<file path="src/rtl/ram16x4_master.sv">
// ram16x4_master: clocked initiator for one SN74189 16x4 RAM.
// Host side is a single-transaction req/busy/done handshake plus a bulk-clear
// command. RAM side sequences address/data setup, the active-low strobes and
// hold. The chip returns complemented data, so read data is inverted on capture.
module ram16x4_master #(
    parameter int unsigned WR_PULSE = 1,
    parameter int unsigned RD_WAIT  = 1
) (
    input  logic       CLK,
    input  logic       CLR,
    input  logic       req,
    input  logic       we,
    input  logic [3:0] addr,
    input  logic [3:0] wdata,
    input  logic       clr_req,
    output logic       busy,
    output logic       done,
    output logic [3:0] rdata,
    output logic [3:0] ram_a,
    output logic [3:0] ram_di,
    input  logic [3:0] ram_do,
    output logic       ram_s_bar,
    output logic       ram_w_bar
);

    typedef enum logic [2:0] {
        StIdle,
        StWSetup,
        StWPulse,
        StWHold,
        StRSetup,
        StRSample
    } state_e;

    // Cycle counters are loaded with length-1 and count down to zero.
    localparam logic [3:0] WrLoad = 4'(WR_PULSE - 1);
    localparam logic [3:0] RdLoad = 4'(RD_WAIT - 1);

    state_e     state_q, state_d;
    logic [3:0] wait_q;
    logic [3:0] clr_cnt_q;
    logic       clearing_q;
    logic       busy_d, done_d, s_bar_d, w_bar_d;
    logic       start_clr, start_req;

    // clr_req wins over req; neither is looked at outside IDLE.
    assign start_clr = (state_q == StIdle) && clr_req;
    assign start_req = (state_q == StIdle) && !clr_req && req;

    // State register
    always_ff @(posedge CLK) begin
        if (CLR) begin
            state_q <= StIdle;
        end else begin
            state_q <= state_d;
        end
    end

    // Next-state logic
    always_comb begin
        state_d = state_q;
        unique case (state_q)
            StIdle: begin
                if (start_clr) begin
                    state_d = StWSetup;
                end else if (start_req) begin
                    state_d = we ? StWSetup : StRSetup;
                end
            end
            StWSetup:  state_d = StWPulse;
            StWPulse:  if (wait_q == 4'd0) state_d = StWHold;
            StWHold: begin
                // During a clear, chain straight into the next address.
                if (clearing_q && (clr_cnt_q != 4'd15)) begin
                    state_d = StWSetup;
                end else begin
                    state_d = StIdle;
                end
            end
            StRSetup:  if (wait_q == 4'd0) state_d = StRSample;
            StRSample: state_d = StIdle;
            default:   state_d = StIdle;
        endcase
    end

    // Output next-values, decoded from the upcoming state so outputs are registered
    always_comb begin
        busy_d  = (state_d != StIdle);
        s_bar_d = !((state_d == StWPulse) || (state_d == StRSetup));
        w_bar_d = (state_d != StWPulse);
        done_d  = (state_q == StRSample) || ((state_q == StWHold) && (state_d == StIdle));
    end

    // Registered handshake/strobe outputs and the phase-length counter
    always_ff @(posedge CLK) begin
        if (CLR) begin
            busy      <= 1'b0;
            done      <= 1'b0;
            ram_s_bar <= 1'b1;
            ram_w_bar <= 1'b1;
            wait_q    <= 4'd0;
        end else begin
            busy      <= busy_d;
            done      <= done_d;
            ram_s_bar <= s_bar_d;
            ram_w_bar <= w_bar_d;
            if (state_q == StWSetup) begin
                wait_q <= WrLoad;
            end else if (state_q == StIdle) begin
                wait_q <= RdLoad;
            end else if (wait_q != 4'd0) begin
                wait_q <= wait_q - 4'd1;
            end
        end
    end

    // Datapath: address/data latching, clear sequencing and read capture
    always_ff @(posedge CLK) begin
        if (CLR) begin
            ram_a      <= 4'd0;
            ram_di     <= 4'd0;
            rdata      <= 4'd0;
            clr_cnt_q  <= 4'd0;
            clearing_q <= 1'b0;
        end else begin
            if (start_clr) begin
                clearing_q <= 1'b1;
                clr_cnt_q  <= 4'd0;
                ram_a      <= 4'd0;
                ram_di     <= 4'd0;
            end else if (start_req) begin
                clearing_q <= 1'b0;
                ram_a      <= addr;
                if (we) begin
                    ram_di <= wdata;
                end
            end else if ((state_q == StWHold) && clearing_q) begin
                // Counter wraps to 0 after 15; ram_a keeps 15 on the way back to IDLE.
                clr_cnt_q <= clr_cnt_q + 4'd1;
                if (clr_cnt_q == 4'd15) begin
                    clearing_q <= 1'b0;
                end else begin
                    ram_a <= clr_cnt_q + 4'd1;
                end
            end
            // RAM drives complemented data; store it in true polarity.
            if ((state_q == StRSetup) && (wait_q == 4'd0)) begin
                rdata <= ~ram_do;
            end
        end
    end

endmodule

</file>
<file path="config.mk">
export PLATFORM = asap7
export DESIGN_NAME = ram16x4_master
export DESIGN_NICKNAME = d
export VERILOG_FILES = /design/src/rtl/ram16x4_master.sv
export SDC_FILE = /design/constraint.sdc
export NUM_CORES = 1
export LEC_CHECK = 0
export BUFFER_PORTS_ARGS = -buffer_cell BUFx2_ASAP7_75t_R
export CAP_MARGIN = 20
export CORE_UTILIZATION = 47
export CORNER = BC
export DETAILED_ROUTE_END_ITERATION = 12
export GPL_TIMING_DRIVEN = 0
export PLACE_DENSITY_LB_ADDON = 0.08
export REMOVE_ABC_BUFFERS = 1
export SETUP_SLACK_MARGIN = 40.0
export SYNTH_ARGS = -nofsm -noshare
export SYNTH_HDL_FRONTEND = slang
export SYNTH_SLANG_ARGS = --single-unit
</file>
<file path="constraint.sdc">
# times in ps, capacitances in fF
create_clock -name CLK -period 450 [get_ports CLK]
set_input_delay 22.5 -clock CLK [delete_from_list [all_inputs] [get_ports CLK]]
set_output_delay 22.5 -clock CLK [all_outputs]
set_load 0.5 [all_outputs]
</file>
### Word level (Yosys, flattened, before mapping)

Index checks and enable logic that the tools add are counted.

| storage, ports and cells | value |
|---|---|
| register bits | 28 |
| input bits | 17 |
| output and inout port bits | 16 |
| word-level logic and storage cells | 65 |

| operators by class | value |
|---|---|
| add/sub/neg operators | 2 |
| equal/unequal tests | 11 |
| muxes and demuxes | 14 |
| bitwise gates (word level) | 2 |
| reductions and logical operators | 25 |

Operators with widths:

| cell | number |
|---|---|
| $mux 3 | 5 |
| $pmux 3 s5 | 1 |
| $mux 4 | 3 |
| $eq 3x2->1 const B | 3 |
| $eq 3x3->1 const B | 3 |
| $reduce_bool 3->1 | 3 |
| $reduce_and 2->1 | 4 |
| $logic_and 1x1->1 | 7 |
| $logic_not 3->1 | 2 |
| $mux 1 | 5 |
| $add 4x1->4 const B | 1 |
| $eq 4x4->1 const B | 1 |
| $logic_not 4->1 | 1 |
| $ne 4x4->1 const B | 1 |
| $not 4->4 | 1 |
| $reduce_bool 4->1 | 1 |
| $sub 4x1->4 const B | 1 |
| $eq 3x1->1 const B | 1 |
| $ne 3x2->1 const B | 1 |
| $reduce_or 3->1 | 1 |
| $logic_not 1->1 | 2 |
| $logic_or 1x1->1 | 2 |
| $ne 2x2->1 const B | 1 |
| $reduce_bool 2->1 | 1 |
| other kinds (2) | 2 |

### Depth between registers and ports, before layout

| logic depth | value |
|---|---|
| depth in word-level cells | 9 |
| mapped depth | 6 |
| gate-level depth less buffers | 4 |

### Worst setup path before layout

OpenSTA, ideal clock, no wires.

| timing path | value |
|---|---|
| path kind | register -> register |
| start | register clr_cnt_q[0] |
| end | register ram_w_bar |
| setup time | 8.8 ps |
| arrival | 166.8 ps |
| data required time | 441.2 ps |
| slack | 274.3 ps |
| stages on the path, launching flop included | 5 |
| buffers on the path | 0 |
| period minus slack after synthesis | 175.7 ps |
| cells stage by stage | DFFHQNx1 -> OR4x1 -> AND5x2 -> OR3x2 -> OR3x2 |

| between the ends | value |
|---|---|
| word-level cells in the longest chain between the ends | 5 |

RTL lines:

| what | line | text |
|---|---|---|
| start: declaration | 41 | `logic [3:0] clr_cnt_q;` |
| start signal: assignment | 139 | `clr_cnt_q <= clr_cnt_q + 4'd1;` |
| $ne 4x4->1 | 74 | `if (clearing_q && (clr_cnt_q != 4'd15)) begin` |
| $logic_and 1x1->1 | 74 |  |
| $mux 1 | 74 |  |
| $pmux 3 s5 | 62 | `unique case (state_q)` |
| $ne 3x2->1 | 90 | `w_bar_d = (state_d != StWPulse);` |
| end signal: assignment | 106 | `ram_w_bar <= w_bar_d;` |
| end: declaration | 23 | `output logic ram_w_bar` |

No other way between the ends.
A chain may end at the register's enable or synchronous reset.

### Final worst setup path

| timing path | value |
|---|---|
| start | register state_q[2] |
| end | register clr_cnt_q[0] |

| between the ends | value |
|---|---|
| word-level cells in the longest chain between the ends | 5 |
| elaborated cells between the ends (all ways) | 9 |
| classes of those cells | eq/ne (1); bitwise (1); reduce/logical (7) |

RTL lines:

| what | line | text |
|---|---|---|
| start: declaration | 39 | `state_e state_q, state_d;` |
| start signal: assignment | 53 | `state_q <= StIdle;` |
| start signal: assignment | 55 | `state_q <= state_d;` |
| $logic_not 3->1 | 47, 48 |  |
| $logic_and 1x1->1 (2 in series) | 48 | `assign start_req = (state_q == StIdle) && !clr_req && req;` |
| $not 1->1 (no source line) | - |  |
| $reduce_and 2->1 (no source line) | - |  |

Several ways; a longest one is shown, not always the timed one.

==> run summary <==
The flow ran to the end, and the final reports show no timing, DRC or antenna violations. The count of boundary I/O pins is 33. The die covers 72.3 sq um. The number of global-route vias before repair is 1294. Dividing the detail-routed via count by the number of cells gives 5.92. The leakage power of the design came out at 15.1 nW. The clock transition at the register clock pins on the worst setup and hold paths after CTS came out at 36 ps. The final wirelength came out at 330 um.

The sum of negative setup slack came out at 0 ps. For this run, the register share of the synthesized area comes to 41.1%. The maximum net fanout on the critical path came out at 10. The synthesized flop and latch total is 28. The worst hold path passes through 3 cells.

After synthesis, the netlist uses 31 different library cells. At the end of routability-driven placement, the weighted congestion stood at 0.507. The wire length on M3 is 145 um. The longest clock path from root to sink contains 2 buffers. The sink count of the clock tree came out at 28. The port buffer count is 32. The average wire per cell in the routed design is 1.46 um. The iteration-0 DRC count of the detailed router came out at 29. The global-route wire length before repair came out at 531 um. The sum of routed wire segments on M2 is 131 um. The count of TritonRoute iterations in the first routing pass came out at 3. In this run the number of H-tree levels came out at 1. The share of the core filled with cells came out at 58.3%. The post-CTS setup buffer count is 0.

The share of layout cells above drive strength 1 is 45.6%. The post-detailed-route count of antenna-violating nets came out at 0. The worst setup path is of the register to register kind. The number of warnings printed during yosys synthesis is 1. The routed layout has 1337 vias. IR analysis of the VDD net gives a maximum drop of 2.88 mV. After layout, the worst path uses 43.3% of the clock period. The hold path startpoint is addr[3].

The overall power of the completed layout came out at 0.232 mW. The largest net degree at the start of global routing is 17. The total global routing overflow is 0.

In this run the critical register-to-register path is launched from state_q[2]. The floorplan row count came out at 23. The post-synth design cell area came out at 19.9 sq um. The arrival time at the worst endpoint came out at 227 ps. The clock arrives with 3.99 ps of skew. The area added between synthesis and finish is 17.1%. STA classifies the critical path endpoint as a register.

The register-to-register path setup slack came out at 255 ps. The number of placed instances with taps included came out at 221. The total inserted antenna cells came out at 0. The slew at the pin closest to its max-slew limit is 64.0 ps. The number of buffers added by the clock tree synthesis step is 3. Setup repair after global routing left no endpoint under its margin.

Summed over all nets, the half-perimeter wirelength after detailed placement is 254 um. The final cell count without fillers is 226. The initial core utilization is 49.8%. TritonCTS built the clock tree.

The total count of hold-check failures in the final report is 0. The worst setup path is launched from a register. Of all flip-flops after synthesis, the portion carrying an async set or reset was 0%. The number of standard cells after synthesis came out at 151. The final layout contains 198 nets. The max capacitance violation total is 0.

The remaining max-slew budget at the tightest pin is 80.0%. The worst reg-to-reg path cell count is 4. The clock latency reported for the late side of the worst-skew pair came out at 40 ps.

In this run the critical register-to-register path is captured at clr_cnt_q[0]. Based on the critical path, the design can be clocked at up to 5130 MHz. The most used flip-flop cell after synthesis is DFFHQNx1. The floorplan step defined a core boundary enclosing 39.9 sq um. The combined global-route utilization of all metal layers came out at 5.84%. The die outline width came out at 8.50 um. The number of failing setup endpoints in the final timing report is 0. The routed length on M4 is 29 um. The hold-critical path endpoint is ram_a[3]. The number of slew-limit violations in the final report is 0. The vertical die dimension came out at 8.50 um. The required arrival time at the worst endpoint came out at 482 ps. The root buffer selected by CTS is BUFx2. The average cell area after synthesis came out at 0.132 sq um. The layout filler cell count is 233. The clock period minus worst slack came out at 195 ps. The remaining routing DRC violations is 0. The power per cell area is 9940 nW/um^2. The classification of the worst-slack hold path is input port to register.
## placed cells by master (no fill, tap or decap), types with 3 or more instances in the layout
master    netlist  layout
OR4x1           3       3
DFFHQNx1       28      28
NOR2x1          4       4
OR2x2           4       4
BUFx2           4      36
INVx1          25      25
AO21x1          6       6
XOR2x2          4       4
AND3x1          8       8
AND2x2          8       8
OA21x2          4       4
NAND2x1        11      11
OA211x2        13      13
OR3x1           3       3
## metrics by stage
| step | hold WS, ps | setup WS [ps] | area (sq um) |
|---|---|---|---|
| 4_1_cts | 6.39 | 255 | 23.3 |
| 6_report | 6.17 | 255 | 23.3 |
| 3_3_place_gp | 35.6 | 255 | 22.9 |
| 3_5_place_dp | 36.2 | 254 | 22.9 |
| 5_1_grt | 4.59 | 248 | 23.3 |
| 2_1_floorplan | 17.8 | 266 | 19.2 |
## cell type report
type | count | area (sq um) | share of cell area (%)
Sequential cell | 28 | 8.16 | 35.1
Clock inverter | 1 | 0.0729 | 0.313
Multi-Input combinational cell | 90 | 9.99 | 42.9
Tap cell | 46 | 1.34 | 5.76
Inverter | 25 | 1.09 | 4.70
Clock buffer | 3 | 0.219 | 0.939
Timing Repair Buffer | 33 | 2.41 | 10.3
## synth_stat cells (4+ instances only)
master | instances | area, sq um
DFFHQNx1 | 28 | 8.16
INVx1 | 25 | 1.09
BUFx2 | 4 | 0.292
AND3x1 | 8 | 0.700
XOR2x2 | 4 | 0.642
AO21x1 | 6 | 0.525
NAND2x1 | 11 | 0.962
OR2x2 | 4 | 0.350
OA211x2 | 13 | 1.52
NOR2x1 | 4 | 0.350
BUFx3 | 4 | 0.350
OA21x2 | 4 | 0.408
AND2x2 | 8 | 0.700
## worst max-delay path: stages, from the launching register on
cell      delay, ps
DFFHQNx1         68
INVx1            22
OR4x1            49
XOR2x2           33
AND2x2           14
## state kept, by name (all words and copies together) (netlist names)
signal / count
clearing_q: 1
clr_cnt_q: 4
done: 1
ram_di: 4
ram_w_bar: 1
wait_q: 4
busy: 1
state_q: 3
rdata: 4
ram_a: 4
ram_s_bar: 1
## report_power, final
part	total [mW]	leakage [nW]	internal, mW	switching, mW
sequential	0.120	4.52	0.110	0.00919
combinational	0.0713	10.4	0.0390	0.0322
clock	0.0407	0.179	0.0106	0.0301
total	0.232	15.1	0.160	0.0715
## routing by layer
metal | track usage, % | vias to the layer above | part of all wire, %
M4 | 2.08 | 23 | 8.8
M6 | 0 | 0 | 0
M3 | 11.1 | 66 | 44
M1 | - | 563 | -
M7 | 0 | - | 0
M2 | 12.5 | 685 | 40
M5 | 3.00 | 0 | 7.0
## worst max path at each step
| stage | endpoint | slack, ps | depth (start not counted) | startpoint |
|---|---|---|---|---|
| floorplan | ram_s_bar | 266 | 4 | state_q[2] |
| CTS | clr_cnt_q[0] | 255 | 4 | state_q[2] |
| detailed placement | ram_s_bar | 254 | 4 | state_q[2] |
| global route | clr_cnt_q[0] | 248 | 4 | state_q[2] |
| global placement | ram_s_bar | 255 | 4 | state_q[2] |
| finish | clr_cnt_q[0] | 255 | 4 | state_q[2] |
## repair_timing
item / CTS / global route
gates resized for setup: 0 / 0
endpoints found under the hold margin: 2 / 0
setup endpoints to repair: 0 / 0
hold buffers: 1 / 0
## cells by family after synthesis
group | share of synthesized area, %
AO/OA/AOI/OAI | 17.4
flip-flops | 41.1
XOR/XNOR | 4.84
buffers and inverters | 8.72
AND/OR/NAND/NOR | 27.9
No activity file was read; power rests on OpenSTA's default activity.
